File: src/rtl/control_sequencer.sv
// Hardwired fetch/decode/execute sequencer for the register-transfer datapath.
// Every strobe is registered and is computed from the next state. The outputs therefore
// change together with the state register and always match the current state.
module control_sequencer #(
  parameter int unsigned OPCODE_W    = 5,
  parameter int unsigned MEM_TIMEOUT = 15
) (
  input  logic                clock_i,
  input  logic                clear_i,
  input  logic                run_i,
  input  logic [OPCODE_W-1:0] opcode_i,
  input  logic                mem_ack_i,
  output logic                pco_o,
  output logic                mari_o,
  output logic                incpc_o,
  output logic                zi_o,
  output logic                zlo_o,
  output logic                pci_o,
  output logic                read_o,
  output logic                mdri_o,
  output logic                mdro_o,
  output logic                iri_o,
  output logic                gra_o,
  output logic                grb_o,
  output logic                grc_o,
  output logic                rin_o,
  output logic                rout_o,
  output logic                ryi_o,
  output logic [OPCODE_W-1:0] alu_op_o,
  output logic                busy_o,
  output logic                halted_o,
  output logic                fault_o
);

  typedef enum logic [3:0] {
    StIdle, StF0, StF1, StF2, StDec, StT3, StT4, StT5, StHalted, StFault
  } state_e;

  typedef struct packed {
    logic                pco;
    logic                mari;
    logic                incpc;
    logic                zi;
    logic                zlo;
    logic                pci;
    logic                read;
    logic                mdri;
    logic                mdro;
    logic                iri;
    logic                gra;
    logic                grb;
    logic                grc;
    logic                rin;
    logic                rout;
    logic                ryi;
    logic [OPCODE_W-1:0] alu_op;
    logic                busy;
    logic                halted;
    logic                fault;
  } ctrl_t;

  localparam logic [7:0]          TimeoutCnt = 8'(MEM_TIMEOUT);
  localparam logic [OPCODE_W-1:0] OpcAluMax  = OPCODE_W'(11);
  localparam logic [OPCODE_W-1:0] OpcNop     = OPCODE_W'(24);
  localparam logic [OPCODE_W-1:0] OpcHalt    = OPCODE_W'(27);

  state_e              state_q, state_d;
  logic [7:0]          wait_q, wait_d;
  logic [OPCODE_W-1:0] opc_q, opc_d;
  ctrl_t               ctrl_q, ctrl_d;

  // Next-state logic: sequencing, the memory wait counter and the opcode latch.
  always_comb begin
    state_d = state_q;
    wait_d  = wait_q;
    opc_d   = opc_q;
    unique case (state_q)
      StIdle: if (run_i) state_d = StF0;
      StF0: begin
        state_d = StF1;
        wait_d  = '0;
      end
      StF1: begin
        if (mem_ack_i) begin
          state_d = StF2;
          wait_d  = '0;
        end else if (wait_q == TimeoutCnt) begin
          state_d = StFault;
          wait_d  = '0;
        end else begin
          wait_d = wait_q + 8'd1;
        end
      end
      StF2: state_d = StDec;
      StDec: begin
        opc_d = opcode_i;
        if (opcode_i <= OpcAluMax)   state_d = StT3;
        else if (opcode_i == OpcNop) state_d = run_i ? StF0 : StIdle;
        else if (opcode_i == OpcHalt) state_d = StHalted;
        else                          state_d = StFault;
      end
      StT3: state_d = StT4;
      StT4: state_d = StT5;
      StT5: state_d = run_i ? StF0 : StIdle;
      StHalted, StFault: state_d = state_q;
      default: state_d = StIdle;
    endcase
  end

  // Strobe decode for the state being entered. PC is loaded only on the cycle that enters F1.
  always_comb begin
    ctrl_d = '0;
    unique case (state_d)
      StF0: begin
        ctrl_d.pco   = 1'b1;
        ctrl_d.mari  = 1'b1;
        ctrl_d.incpc = 1'b1;
        ctrl_d.zi    = 1'b1;
        ctrl_d.busy  = 1'b1;
      end
      StF1: begin
        ctrl_d.zlo  = 1'b1;
        ctrl_d.pci  = (state_q == StF0);
        ctrl_d.read = 1'b1;
        ctrl_d.mdri = 1'b1;
        ctrl_d.busy = 1'b1;
      end
      StF2: begin
        ctrl_d.mdro = 1'b1;
        ctrl_d.iri  = 1'b1;
        ctrl_d.busy = 1'b1;
      end
      StDec: ctrl_d.busy = 1'b1;
      StT3: begin
        ctrl_d.grb  = 1'b1;
        ctrl_d.rout = 1'b1;
        ctrl_d.ryi  = 1'b1;
        ctrl_d.busy = 1'b1;
      end
      StT4: begin
        ctrl_d.grc    = 1'b1;
        ctrl_d.rout   = 1'b1;
        ctrl_d.zi     = 1'b1;
        ctrl_d.alu_op = opc_d;
        ctrl_d.busy   = 1'b1;
      end
      StT5: begin
        ctrl_d.zlo  = 1'b1;
        ctrl_d.gra  = 1'b1;
        ctrl_d.rin  = 1'b1;
        ctrl_d.busy = 1'b1;
      end
      StHalted: ctrl_d.halted = 1'b1;
      StFault:  ctrl_d.fault  = 1'b1;
      default:  ctrl_d = '0;
    endcase
  end

  // State, counter, opcode latch and output registers; clear overrides everything.
  always_ff @(posedge clock_i) begin
    if (clear_i) begin
      state_q <= StIdle;
      wait_q  <= '0;
      opc_q   <= '0;
      ctrl_q  <= '0;
    end else begin
      state_q <= state_d;
      wait_q  <= wait_d;
      opc_q   <= opc_d;
      ctrl_q  <= ctrl_d;
    end
  end

  assign pco_o    = ctrl_q.pco;
  assign mari_o   = ctrl_q.mari;
  assign incpc_o  = ctrl_q.incpc;
  assign zi_o     = ctrl_q.zi;
  assign zlo_o    = ctrl_q.zlo;
  assign pci_o    = ctrl_q.pci;
  assign read_o   = ctrl_q.read;
  assign mdri_o   = ctrl_q.mdri;
  assign mdro_o   = ctrl_q.mdro;
  assign iri_o    = ctrl_q.iri;
  assign gra_o    = ctrl_q.gra;
  assign grb_o    = ctrl_q.grb;
  assign grc_o    = ctrl_q.grc;
  assign rin_o    = ctrl_q.rin;
  assign rout_o   = ctrl_q.rout;
  assign ryi_o    = ctrl_q.ryi;
  assign alu_op_o = ctrl_q.alu_op;
  assign busy_o   = ctrl_q.busy;
  assign halted_o = ctrl_q.halted;
  assign fault_o  = ctrl_q.fault;

endmodule

File: config.mk
export PLATFORM = asap7
export DESIGN_NAME = control_sequencer
export DESIGN_NICKNAME = d
export VERILOG_FILES = /design/src/rtl/control_sequencer.sv
export SDC_FILE = /design/constraint.sdc
export NUM_CORES = 1
export LEC_CHECK = 0
export BUFFER_PORTS_ARGS = -buffer_cell BUFx2_ASAP7_75t_R
export CORE_UTILIZATION = 56
export CORNER = TC
export CTS_BUF_LIST = BUFx16f_ASAP7_75t_R
export DETAILED_ROUTE_END_ITERATION = 7
export PLACE_DENSITY = 0.81
export SYNTH_ARGS = -nofsm -noshare
export SYNTH_HDL_FRONTEND = slang
export SYNTH_SLANG_ARGS = --single-unit
File: constraint.sdc
# times in ps, capacitances in fF
create_clock -name clock_i -period 310 [get_ports clock_i]
set_input_delay 62 -clock clock_i [delete_from_list [all_inputs] [get_ports clock_i]]
set_output_delay 62 -clock clock_i [all_outputs]
set_load 2 [all_outputs]
==> Flow_metrics.wiki, run 1 <==
{| class="wikitable"
! Metric !! Value
|-
| Fraction of post-synthesis cell area in the top cell type by area || 41.9%
|-
| Post-Syn Nets || 203
|-
| Required arrival time at the worst endpoint || 334 ps
|-
| Mean instance size in the synthesized netlist || 0.126 um^2
|-
| Drt initial violations || 23
|-
| Mapped cell area || 24.4 um^2
|-
| Max-slew violation count || 0
|-
| Length of the first detailed-routing pass in iterations || 2
|-
| Kind of launch point of the worst setup path || flop
|-
| Total Routing Usage GR || 6.64%
|-
| Biggest fanout along the worst timing path || 9
|-
| Final hold viol count || 0
|-
| Wirelength per Cell || 1.39 um
|-
| Clock latency at the later pin of the worst-skew pair || 40 ps
|-
| Antenna diode count || 0
|-
| CP Cell Sequence || AND2x4, AND4x2, AOI22x1, AND4x2, AND5x1
|-
| Category of the most critical setup path || reg -> reg
|-
| Clock root buffer || BUFx16f
|-
| Number of buffers on the longest clock path || 2
|-
| Worst Tran Pin Value || 101 ps
|-
| Post-DP HPWL || 296 um
|-
| GR Overflow Total || 0
|-
| Number of buffers inserted by hold repair at cts || 0
|-
| Max-capacitance violation count || 0
|-
| Global-route wire length before repair || 634 um
|-
| H-tree level count || 2
|-
| Post-route DRC violation count || 0
|-
| Critical Path Sink Type || flop
|-
| Resized cells post-CTS || 0
|-
| Via density per instance || 6.07
|-
| Post-synthesis register bit count || 35
|-
| Power Total || 0.000410 W
|-
| Clock skew || 2.31 ps
|-
| Die Wd || 8.60 um
|-
| Antenna violation net count after detailed routing || 0
|-
| Relative slew margins || 68.5%
|-
| Multi-input combinational cell area || 11.3 um^2
|-
| Worst-path cell with the longest stage delay || DFFHQNx1
|-
| Maximum cell stage delay along the critical path || 83 ps
|-
| Clock tree from TritonCTS || built
|-
| Cell type contributing the most total cell area after synthesis || DFFHQNx1
|-
| Effective utilization at floorplan || 57.5%
|-
| Post-layout net count || 234
|-
| Peak VDD IR || 3.82 mV
|-
| Number of instances in the synthesized netlist || 194
|-
| # rows || 24
|-
| Top-level I/O count || 33
|-
| Outcome || complete, no violations
|-
| CP Data Arrival Time || 299 ps
|-
| TritonCTS buffer count || 5
|-
| Unrepaired setup endpoints after global routing || no
|-
| Number of setup violations in the final report || 0
|-
| Filler cells || 226
|-
| Post-layout min period || 275 ps
|-
| Post-synth top flop || DFFHQNx1
|-
| Fraction of registers with async set or reset after synthesis || 0%
|-
| Growth of design area from synthesis to finish || 19.1%
|-
| Number of distinct library cells after synthesis || 33
|-
| Power Density || 14100 nW/um^2
|-
| Seq. cell area || 10.2 um^2
|-
| Floorplan die area || 73.9 um^2
|-
| DP Cell Count || 266
|-
| Core area || 42.3 um^2
|-
| Path type of the worst min-delay path || in -> reg
|-
| Y dimension of the die || 8.60 um
|-
| Drt total wl || 379 um
|-
| Fraction of final layout cells with drive strength greater than 1 || 37.3%
|-
| Maximum number of pins on one net before global-route repair || 15
|-
| Leakage power of the design || 27.5 nW
|-
| Crit-path most repeated cell || AND4x2
|-
| Vias in the first global route || 1509
|-
| Number of buffers added for setup after CTS || 0
|-
| Final period utilization || 88.6%
|-
| Biggest area contributors in the synthesized netlist || DFFHQNx1 42%, INVx1 5.9%, NAND2x1 5.7%
|-
| Cell Count, Final, Fillers Out || 273
|-
| Number of buffers added on ports || 32
|-
| Final weighted congestion in routability-driven placement || 0.489
|-
| Setup TNS || 0 ps
|-
| Vias after detailed routing || 1656
|-
| Fmax || 3640 MHz
|-
| Sequential area share after synthesis || 41.9%
|-
| Clock-pin transition on the worst setup and hold timing paths || 10 ps
|-
| Count of yosys warnings during synthesis || 1
|-
| Number of clock sinks seen by CTS || 35
|}
## worst max-delay path, delay by kind of cell (launching register included)
kind / cells / cell delay [ps]
compound gates: 1 / 20
simple gates: 4 / 156
flops: 1 / 83
## layout make-up
| cell class | count | share of cell area [%] |
|---|---|---|
| tap | 48 | 4.82 |
| inverter | 35 | 5.48 |
| clock inverter | 2 | 0.402 |
| clock buffer | 5 | 5.53 |
| timing repair buffer | 37 | 9.55 |
| sequential | 35 | 35.2 |
| multi-input combinational | 111 | 39.0 |
## per-stage QoR
step | setup slack, ps | area [um^2] | hold slack (ps) | utilization, %
after detailed placement | 33.4 | 27.3 | 66.9 | 64.5
final | 35.3 | 29.0 | 57.6 | 68.5
after floorplan | 55.3 | 24.4 | 64.8 | -
after global routing | 29.6 | 29.0 | 58.7 | 68.5
after CTS | 36.8 | 29.0 | 56.6 | 68.5
after global placement | 36.5 | 27.3 | 66.7 | 64.5
## layout by cell type, fill, tap and decap left out, drive strengths merged
master	n
XOR2	2
NAND2	16
AOI21	4
OAI21	2
DFFHQN	35
OA21	7
OR2	3
AND4	5
AO21	4
BUF	42
NOR3	2
AOI22	1
OR3	7
XNOR2	1
AO33	2
INV	37
OR4	3
AO221	1
AND3	14
NOR2	10
OA211	7
AND2	11
OR5	7
AND5	2
## metal layers
metal	routed length, um	track usage, %	vias up	part of all wire (%)
M7	0	0	-	0
M6	0	0	0	0
M5	17	3.22	0	4.5
M4	30	2.74	18	7.9
M3	180	12.7	81	47
M2	151	13.7	854	40
M1	-	-	703	-
## where the power goes
| part | internal (W) | switching, W | leakage [nW] |
|---|---|---|---|
| sequential | 0.000150 | 0.00000448 | 7.70 |
| combinational | 0.0000407 | 0.0000504 | 17.1 |
| clock | 0.000113 | 0.0000523 | 2.66 |
| total | 0.000303 | 0.000107 | 27.5 |
## path summary, 6_finish.rpt
check | from | end | slack (ps) | cells after the start
setup / recovery | state_q[2]$_SDFF_PP0_ | pci_o$_SDFF_PP0_ | 35 | 5
hold / removal | clear_i | wait_q[1]$_SDFFE_PP0P_ | 58 | 2
setup reg to reg | state_q[2]$_SDFF_PP0_ | pci_o$_SDFF_PP0_ | 35 | 5
hold reg to reg | opc_q[4]$_SDFF_PP0_ | alu_op_o[4]$_SDFF_PP0_ | 65 | 2
## kinds of logic after synthesis
family | share of synthesized area [%]
and+or+nand+nor | 31.5
buffers and inverters | 11.6
DFF | 41.9
AOI/OAI and AO/OA | 13.0
xor gates and xnor gates | 2.03
## state kept, by name, indices dropped and copies added, names as in the netlist, 4 cells and up
| signal | flops |
|---|---|
| state_q | 4 |
| wait_q | 8 |
| opc_q | 5 |
| alu_op_o | 5 |
## cells in the mapped netlist (2+ instances only)
| master | number |
|---|---|
| XOR2x2 | 2 |
| INVx1 | 33 |
| BUFx3 | 2 |
| AOI21x1 | 4 |
| AND2x2 | 10 |
| OR4x1 | 3 |
| OA211x2 | 7 |
| NOR2x1 | 10 |
| BUFx2 | 9 |
| DFFHQNx1 | 35 |
| AND4x2 | 3 |
| OR3x1 | 6 |
| NAND2x1 | 16 |
| OR5x1 | 5 |
| AND4x1 | 2 |
| AND3x1 | 14 |
| NOR3x1 | 2 |
| AO33x2 | 2 |
| OR5x2 | 2 |
| AO21x1 | 4 |
| OA21x2 | 7 |
| OAI21x1 | 2 |
| AND5x1 | 2 |
| OR2x2 | 3 |
No activity file was read; power rests on OpenSTA's default activity.
==> run 2, diff against run 1 <==
--- a/config.mk
+++ b/config.mk
@@ -5,12 +5,13 @@
 export SDC_FILE = /design/constraint.sdc
 export NUM_CORES = 1
 export LEC_CHECK = 0
+export ABC_AREA = 0
 export BUFFER_PORTS_ARGS = -buffer_cell BUFx2_ASAP7_75t_R
 export CORE_UTILIZATION = 56
 export CORNER = TC
 export CTS_BUF_LIST = BUFx16f_ASAP7_75t_R
 export DETAILED_ROUTE_END_ITERATION = 7
-export PLACE_DENSITY = 0.81
+export PLACE_DENSITY = 0.89
 export SYNTH_ARGS = -nofsm -noshare
 export SYNTH_HDL_FRONTEND = slang
 export SYNTH_SLANG_ARGS = --single-unit
==> run 2 against run 1 <==
Net effect: worst hold slack hardly changed; global-route usage increased by 0.37 points; non-clock buffer count decreased by 1; core utilization shrank 0.14 points; first-iteration DRC count increased by 87%; maximum frequency decreased by 0.82%; sequential share of layout area increased by 0.071 points; routed wire length rose by 3.7%; via count up 0.72%; cell area decreased by 0.20%; clock power hardly changed; power rose by 0.17%; critical endpoint is now zi_o$_SDFF_PP0_; largest cell class unchanged.
==> Flow_metrics.wiki, run 2 (synthesized netlist as in run 1, its figures left out) <==
{| class="wikitable"
! Metric !! Value
|-
| Outcome || complete, no violations
|-
| Cell class contributing the biggest share of worst-path delay || flip-flops
|-
| Final std cell area, no fill || 29.0 um^2 (-0.20%)
|-
| # rows || 24 (unchanged)
|-
| Antenna diode count || 0 (unchanged)
|-
| Y dimension of the die || 8.60 um (unchanged)
|-
| Drt initial violations || 43 (+87%)
|-
| Final weighted congestion in routability-driven placement || 0.488 (-0.29%)
|-
| CP Data Arrival Time || 311 ps (+11 ps)
|-
| CP Cell Sequence || INVx2, AND5x1, AO221x1, OR3x2, AO33x2
|-
| Leading cell types in the layout, fill and taps excluded || 35 x INVx1, 35 x DFFHQNx1, 32 x BUFx2
|-
| Post-DP HPWL || 291 um (-1.7%)
|-
| Drt total wl || 393 um (+3.7%)
|-
| Worst Tran Pin Value || 100 ps (-0.924 ps)
|-
| Post-layout min period || 277 ps (+2.28 ps)
|-
| Maximum cell stage delay along the critical path || 87 ps (+5 ps)
|-
| Worst Setup Slack, final || 33.0 ps (-2.28 ps)
|-
| R2r setup slk || 33 ps (-2 ps)
|-
| Resized cells post-CTS || 0 (unchanged)
|-
| Hold slack final || 57.7 ps (+0.0406 ps)
|-
| Power Density || 14200 nW/um^2 (+0.37%)
|-
| Clock tree from TritonCTS || built
|-
| Length of the first detailed-routing pass in iterations || 4 (+2)
|-
| Post-layout net count || 233 (-0.43%)
|-
| Maximum number of pins on one net before global-route repair || 15 (unchanged)
|-
| Top-level I/O count || 33 (unchanged)
|-
| Kind of launch point of the worst setup path || flop
|-
| Number of clock sinks seen by CTS || 35 (unchanged)
|-
| Worst reg2reg path startpoint || state_q[2]$_SDFF_PP0_
|-
| Clock-pin transition on the worst setup and hold timing paths || 10 ps (about the same)
|-
| Number of buffers inserted by hold repair at cts || 0 (unchanged)
|-
| Vias after detailed routing || 1668 (+0.72%)
|-
| Path type of the worst min-delay path || in -> reg
|-
| Placed instance area || 27.2 um^2 (-0.32%)
|-
| Fmax || 3610 MHz (-0.82%)
|-
| Clock skew || 2.49 ps (+0.176 ps)
|-
| Most flops, register || wait_q
|-
| Antenna violation net count after detailed routing || 0 (unchanged)
|-
| TritonCTS buffer count || 5 (unchanged)
|-
| Vias in the first global route || 1545 (+2.4%)
|-
| Post-Place Setup Slack || 32.7 ps (-0.745 ps)
|-
| Worst Reg-to-Reg Cells || 5 (unchanged)
|-
| Number of buffers added on ports || 32 (unchanged)
|-
| Final period utilization || 89.3% (+0.73 points)
|-
| Core area || 42.3 um^2 (unchanged)
|-
| Biggest fanout along the worst timing path || 9 (unchanged)
|-
| Max reg flops || 8 (unchanged)
|-
| Cell depth of the worst hold path || 2 (unchanged)
|-
| Max-slew violation count || 0 (unchanged)
|-
| Reg-to-reg critical path endpoint || zi_o$_SDFF_PP0_
|-
| Cell Count, Final, Fillers Out || 273 (unchanged)
|-
| Effective utilization at floorplan || 57.5% (unchanged)
|-
| H-tree level count || 2 (unchanged)
|-
| End point of the critical path || zi_o$_SDFF_PP0_
|-
| Filler cells || 230 (+1.8%)
|-
| Total Routing Usage GR || 7.01% (+0.37 points)
|-
| Leakage power of the design || 27.3 nW (-0.52%)
|-
| Via density per instance || 6.11 (+0.72%)
|-
| Max-capacitance violation count || 0 (unchanged)
|-
| Post-route DRC violation count || 0 (unchanged)
|-
| Clock root buffer || BUFx16f
|-
| Number of setup violations in the final report || 0 (unchanged)
|-
| Number of buffers added for setup after CTS || 0 (unchanged)
|-
| Floorplan die area || 73.9 um^2 (unchanged)
|-
| Die Wd || 8.60 um (unchanged)
|-
| Category of the most critical setup path || reg -> reg
|-
| Global-route wire length before repair || 661 um (+4.3%)
|-
| Clock latency at the later pin of the worst-skew pair || 40 ps (about the same)
|-
| Critical Path Sink Type || flop
|-
| Number of buffers on the longest clock path || 2 (unchanged)
|-
| Relative slew margins || 68.8% (+0.29 points)
|-
| Required arrival time at the worst endpoint || 344 ps (+9 ps)
|-
| Setup TNS || 0 ps (unchanged)
|-
| Crit. Startpoint || state_q[2]$_SDFF_PP0_
|-
| Number of buffers and inverters on the critical path || 1 (+1)
|-
| Growth of design area from synthesis to finish || 18.9%
|-
| Worst-path cell with the longest stage delay || DFFHQNx1
|-
| DP Cell Count || 265 (-0.38%)
|-
| Final hold viol count || 0 (unchanged)
|-
| Wirelength per Cell || 1.44 um (+3.7%)
|-
| Fraction of final layout cells with drive strength greater than 1 || 36.4% (-0.89 points)
|-
| Levels on crit path || 5 (unchanged)
|-
| Unrepaired setup endpoints after global routing || no
|-
| Peak VDD IR || 3.76 mV (-1.6%)
|-
| GR Overflow Total || 0 (unchanged)
|}
run 2: cell type report:
class                           count  area, um^2  share of cell area [%]
Sequential cell                    35        10.2                    35.2
Inverter                           35        1.59                    5.49
Timing Repair Buffer               36        2.68                    9.26
Clock inverter                      3       0.146                   0.504
Tap cell                           48        1.40                    4.83
Clock buffer                        5        1.60                    5.54
Multi-Input combinational cell    111        11.3                    39.1
run 2: worst min-delay path by stage:
stage / slack (ps) / end / from
final: 58 / wait_q[7]$_SDFFE_PP0P_ / clear_i
after global routing: 59 / wait_q[1]$_SDFFE_PP0P_ / clear_i
after CTS: 57 / wait_q[7]$_SDFFE_PP0P_ / clear_i
after detailed placement: 66 / alu_op_o[4]$_SDFF_PP0_ / opc_q[4]$_SDFF_PP0_
after global placement: 66 / alu_op_o[4]$_SDFF_PP0_ / opc_q[4]$_SDFF_PP0_
after floorplan: 65 / alu_op_o[3]$_SDFF_PP0_ / opc_q[3]$_SDFF_PP0_
run 2: stage by stage:
stage / power [W] / util, %
6_report: 0.000411 / 68.4
3_3_place_gp: 0.000247 / 64.3
5_1_grt: 0.000421 / 68.4
2_1_floorplan: 0.000235 / -
3_5_place_dp: 0.000247 / 64.3
4_1_cts: 0.000413 / 68.4
run 2: power breakdown:
part / internal [W] / switching (W) / leakage [nW] / total [W]
Combinational: 0.0000399 / 0.0000500 / 16.9 / 0.0000899
Sequential: 0.000150 / 0.00000555 / 7.70 / 0.000155
Clock: 0.000113 / 0.0000529 / 2.66 / 0.000166
Total: 0.000303 / 0.000108 / 27.3 / 0.000411
run 2: metal layers:
metal  vias to the layer above  wire length (um)  global-route usage, %
M7                           -                 0                      0
M6                           0                 0                      0
M5                           0                20                   3.56
M4                          24                36                   2.85
M3                          94               182                   13.2
M2                         849               155                   14.7
M1                         701                 -                      -
run 2: worst reg2reg max path, stage delays in order, from the launching register on:
cell      delay (ps)
DFFHQNx1          87
INVx2             30
AND5x1            29
AO221x1           37
OR3x2             45
AO33x2            42
==> run 3, diff against run 2 <==
--- a/config.mk
+++ b/config.mk
@@ -6,7 +6,7 @@
 export NUM_CORES = 1
 export LEC_CHECK = 0
 export ABC_AREA = 0
-export BUFFER_PORTS_ARGS = -buffer_cell BUFx2_ASAP7_75t_R
+export BUFFER_PORTS_ARGS = -buffer_cell BUFx3_ASAP7_75t_R
 export CORE_UTILIZATION = 56
 export CORNER = TC
 export CTS_BUF_LIST = BUFx16f_ASAP7_75t_R
==> run 3 against run 2 <==
Net effect: die area unchanged; cell count decreased by 0.37%; setup slack got worse by 1.6 ps; sequential power about the same; critical path depth unchanged.
==> Flow_metrics.wiki, run 3 (synthesized netlist as in run 1, its figures left out) <==
{| class="wikitable"
! Metric !! Value
|-
| Critical Path Sink Type || flop
|-
| Post-Place Setup Slack || 33.3 ps (+0.651 ps)
|-
| Most flops, register || wait_q
|-
| Length of the first detailed-routing pass in iterations || 3 (-1)
|-
| Effective utilization at floorplan || 57.5% (unchanged)
|-
| Leading cell types in the layout, fill and taps excluded || 36 x BUFx3, 35 x DFFHQNx1, 33 x INVx1
|-
| Filler cells || 214 (-7.0%)
|-
| Number of buffers added for setup after CTS || 0 (unchanged)
|-
| Power Density || 14100 nW/um^2 (-0.80%)
|-
| Clock latency at the later pin of the worst-skew pair || 40 ps (about the same)
|-
| Wirelength per Cell || 1.43 um (-0.91%)
|-
| Y dimension of the die || 8.60 um (unchanged)
|-
| Multi-input combinational cell area || 11.3 um^2 (unchanged)
|-
| Kind of launch point of the worst setup path || flop
|-
| Number of buffers on the longest clock path || 2 (unchanged)
|-
| Growth of design area from synthesis to finish || 20.6%
|-
| Global-route wire length before repair || 653 um (-1.2%)
|-
| Via density per instance || 6.06 (-0.84%)
|-
| Drt total wl || 388 um (-1.3%)
|-
| GR Overflow Total || 0 (unchanged)
|-
| Peak VDD IR || 3.71 mV (-1.3%)
|-
| R2r setup slk || 31 ps (-2 ps)
|-
| Comb pwr share || 22.5% (+0.6 points)
|-
| DP Cell Count || 265 (unchanged)
|-
| Core area || 42.3 um^2 (unchanged)
|-
| Worst Setup Slack, final || 31.5 ps (-1.57 ps)
|-
| Number of buffers added on ports || 32 (unchanged)
|-
| Switching component of the power || 0.000108 W (-0.26%)
|-
| Final period utilization || 89.9% (+0.51 points)
|-
| Clock skew || 2.53 ps (+0.0466 ps)
|-
| Outcome || complete, no violations
|-
| Relative slew margins || 68.5% (-0.28 points)
|-
| Sequential power share || 37.5% (-0.3 points)
|-
| Cell Count, Final, Fillers Out || 272 (-0.37%)
|-
| Most common cell after layout, fill and taps aside || BUFx3
|-
| Total Routing Usage GR || 6.78% (-0.23 points)
|-
| Number of buffers inserted by hold repair at cts || 0 (unchanged)
|-
| Resized cells post-CTS || 0 (unchanged)
|-
| Worst Tran Pin Value || 101 ps (+0.882 ps)
|-
| Final std cell area, no fill || 29.4 um^2 (+1.5%)
|-
| Final weighted congestion in routability-driven placement || 0.487 (about the same)
|-
| H-tree level count || 2 (unchanged)
|-
| Core Util, Final || 69.4% (+1.0 points)
|-
| Clock root buffer || BUFx16f
|-
| Antenna diode count || 0 (unchanged)
|-
| Setup TNS || 0 ps (unchanged)
|-
| Fraction of final layout cells with drive strength greater than 1 || 37.1% (+0.61 points)
|-
| Unrepaired setup endpoints after global routing || no
|-
| Final hold viol count || 0 (unchanged)
|-
| Antenna violation net count after detailed routing || 0 (unchanged)
|-
| Switching portion of total power || 26.1% (-0.25 points)
|-
| Clock tree from TritonCTS || built
|-
| Post-DP HPWL || 290 um (-0.17%)
|-
| Clock-pin transition on the worst setup and hold timing paths || 10 ps (about the same)
|-
| Max reg flops || 8 (unchanged)
|-
| Max-capacitance violation count || 0 (unchanged)
|-
| Internal power component || 0.000306 W (+1.0%)
|-
| Leakage power of the design || 29.0 nW (+6.4%)
|-
| Floorplan die area || 73.9 um^2 (unchanged)
|-
| TritonCTS buffer count || 5 (unchanged)
|-
| Path type of the worst min-delay path || in -> reg
|-
| Post-layout net count || 233 (unchanged)
|-
| Fmax || 3590 MHz (-0.56%)
|-
| # rows || 24 (unchanged)
|-
| Relative contribution of the clock network to total power || 40.0% (-0.3 points)
|-
| Post-route DRC violation count || 0 (unchanged)
|-
| Number of setup violations in the final report || 0 (unchanged)
|-
| Post-layout min period || 279 ps (+1.57 ps)
|-
| Vias in the first global route || 1523 (-1.4%)
|-
| Seq. cell area || 10.2 um^2 (unchanged)
|-
| Drt initial violations || 12 (-72%)
|-
| Maximum number of pins on one net before global-route repair || 15 (unchanged)
|-
| Required arrival time at the worst endpoint || 343 ps (about the same)
|-
| Max-slew violation count || 0 (unchanged)
|-
| Category of the most critical setup path || reg -> reg
|-
| Placed instance area || 27.7 um^2 (+1.7%)
|-
| Number of clock sinks seen by CTS || 35 (unchanged)
|-
| Vias after detailed routing || 1648 (-1.2%)
|-
| CP Data Arrival Time || 312 ps (about the same)
|-
| Top-level I/O count || 33 (unchanged)
|-
| Die Wd || 8.60 um (unchanged)
|-
| Biggest fanout along the worst timing path || 9 (unchanged)
|}
-- run 3: power by group through the flow --
| stage | registers (W) | clock network (W) | logic (W) |
|---|---|---|---|
| 2_1_floorplan | 0.000157 | 0 | 0.0000785 |
| 3_3_place_gp | 0.000158 | 0 | 0.0000926 |
| 3_5_place_dp | 0.000158 | 0 | 0.0000929 |
| 4_1_cts | 0.000155 | 0.000167 | 0.0000935 |
| 5_1_grt | 0.000156 | 0.000171 | 0.0000971 |
| 6_report | 0.000155 | 0.000165 | 0.0000932 |
-- run 3: final timing paths --
check                                 to  cells after the start                   from
setup / recovery         zi_o$_SDFF_PP0_                      5  state_q[2]$_SDFF_PP0_
hold reg to reg   alu_op_o[4]$_SDFF_PP0_                      2    opc_q[4]$_SDFF_PP0_
setup reg to reg         zi_o$_SDFF_PP0_                      5  state_q[2]$_SDFF_PP0_
hold / removal    wait_q[1]$_SDFFE_PP0P_                      2                clear_i
-- run 3: metrics by stage --
step | total power, W | hold slack [ps]
4_1_cts | 0.000416 | 48.8
6_report | 0.000414 | 49.9
3_3_place_gp | 0.000251 | 66.6
2_1_floorplan | 0.000235 | 64.8
5_1_grt | 0.000424 | 51.0
3_5_place_dp | 0.000251 | 67.0
-- run 3: worst max-delay path: stages (launching register included) --
cell and delay (ps):
DFFHQNx1 87, INVx2 31, AND5x1 30, AO221x1 37, OR3x2 44, AO33x2 42
-- run 3: routing by layer --
metal	GRT usage [%]	wire (um)	up-vias
M3	12.9	183	90
M6	0	0	0
M1	-	-	701
M4	2.41	34	21
M5	3.05	18	0
M2	14.7	152	836
M7	0	0	-
-- run 3: area by class of cell --
type | count | area share, %
clock inverters | 2 | 0.397
flip-flops and latches | 35 | 34.7
inverters | 35 | 5.41
repair buffers | 36 | 10.7
well taps | 48 | 4.76
multi-input cells | 111 | 38.5
clock buffers | 5 | 5.46
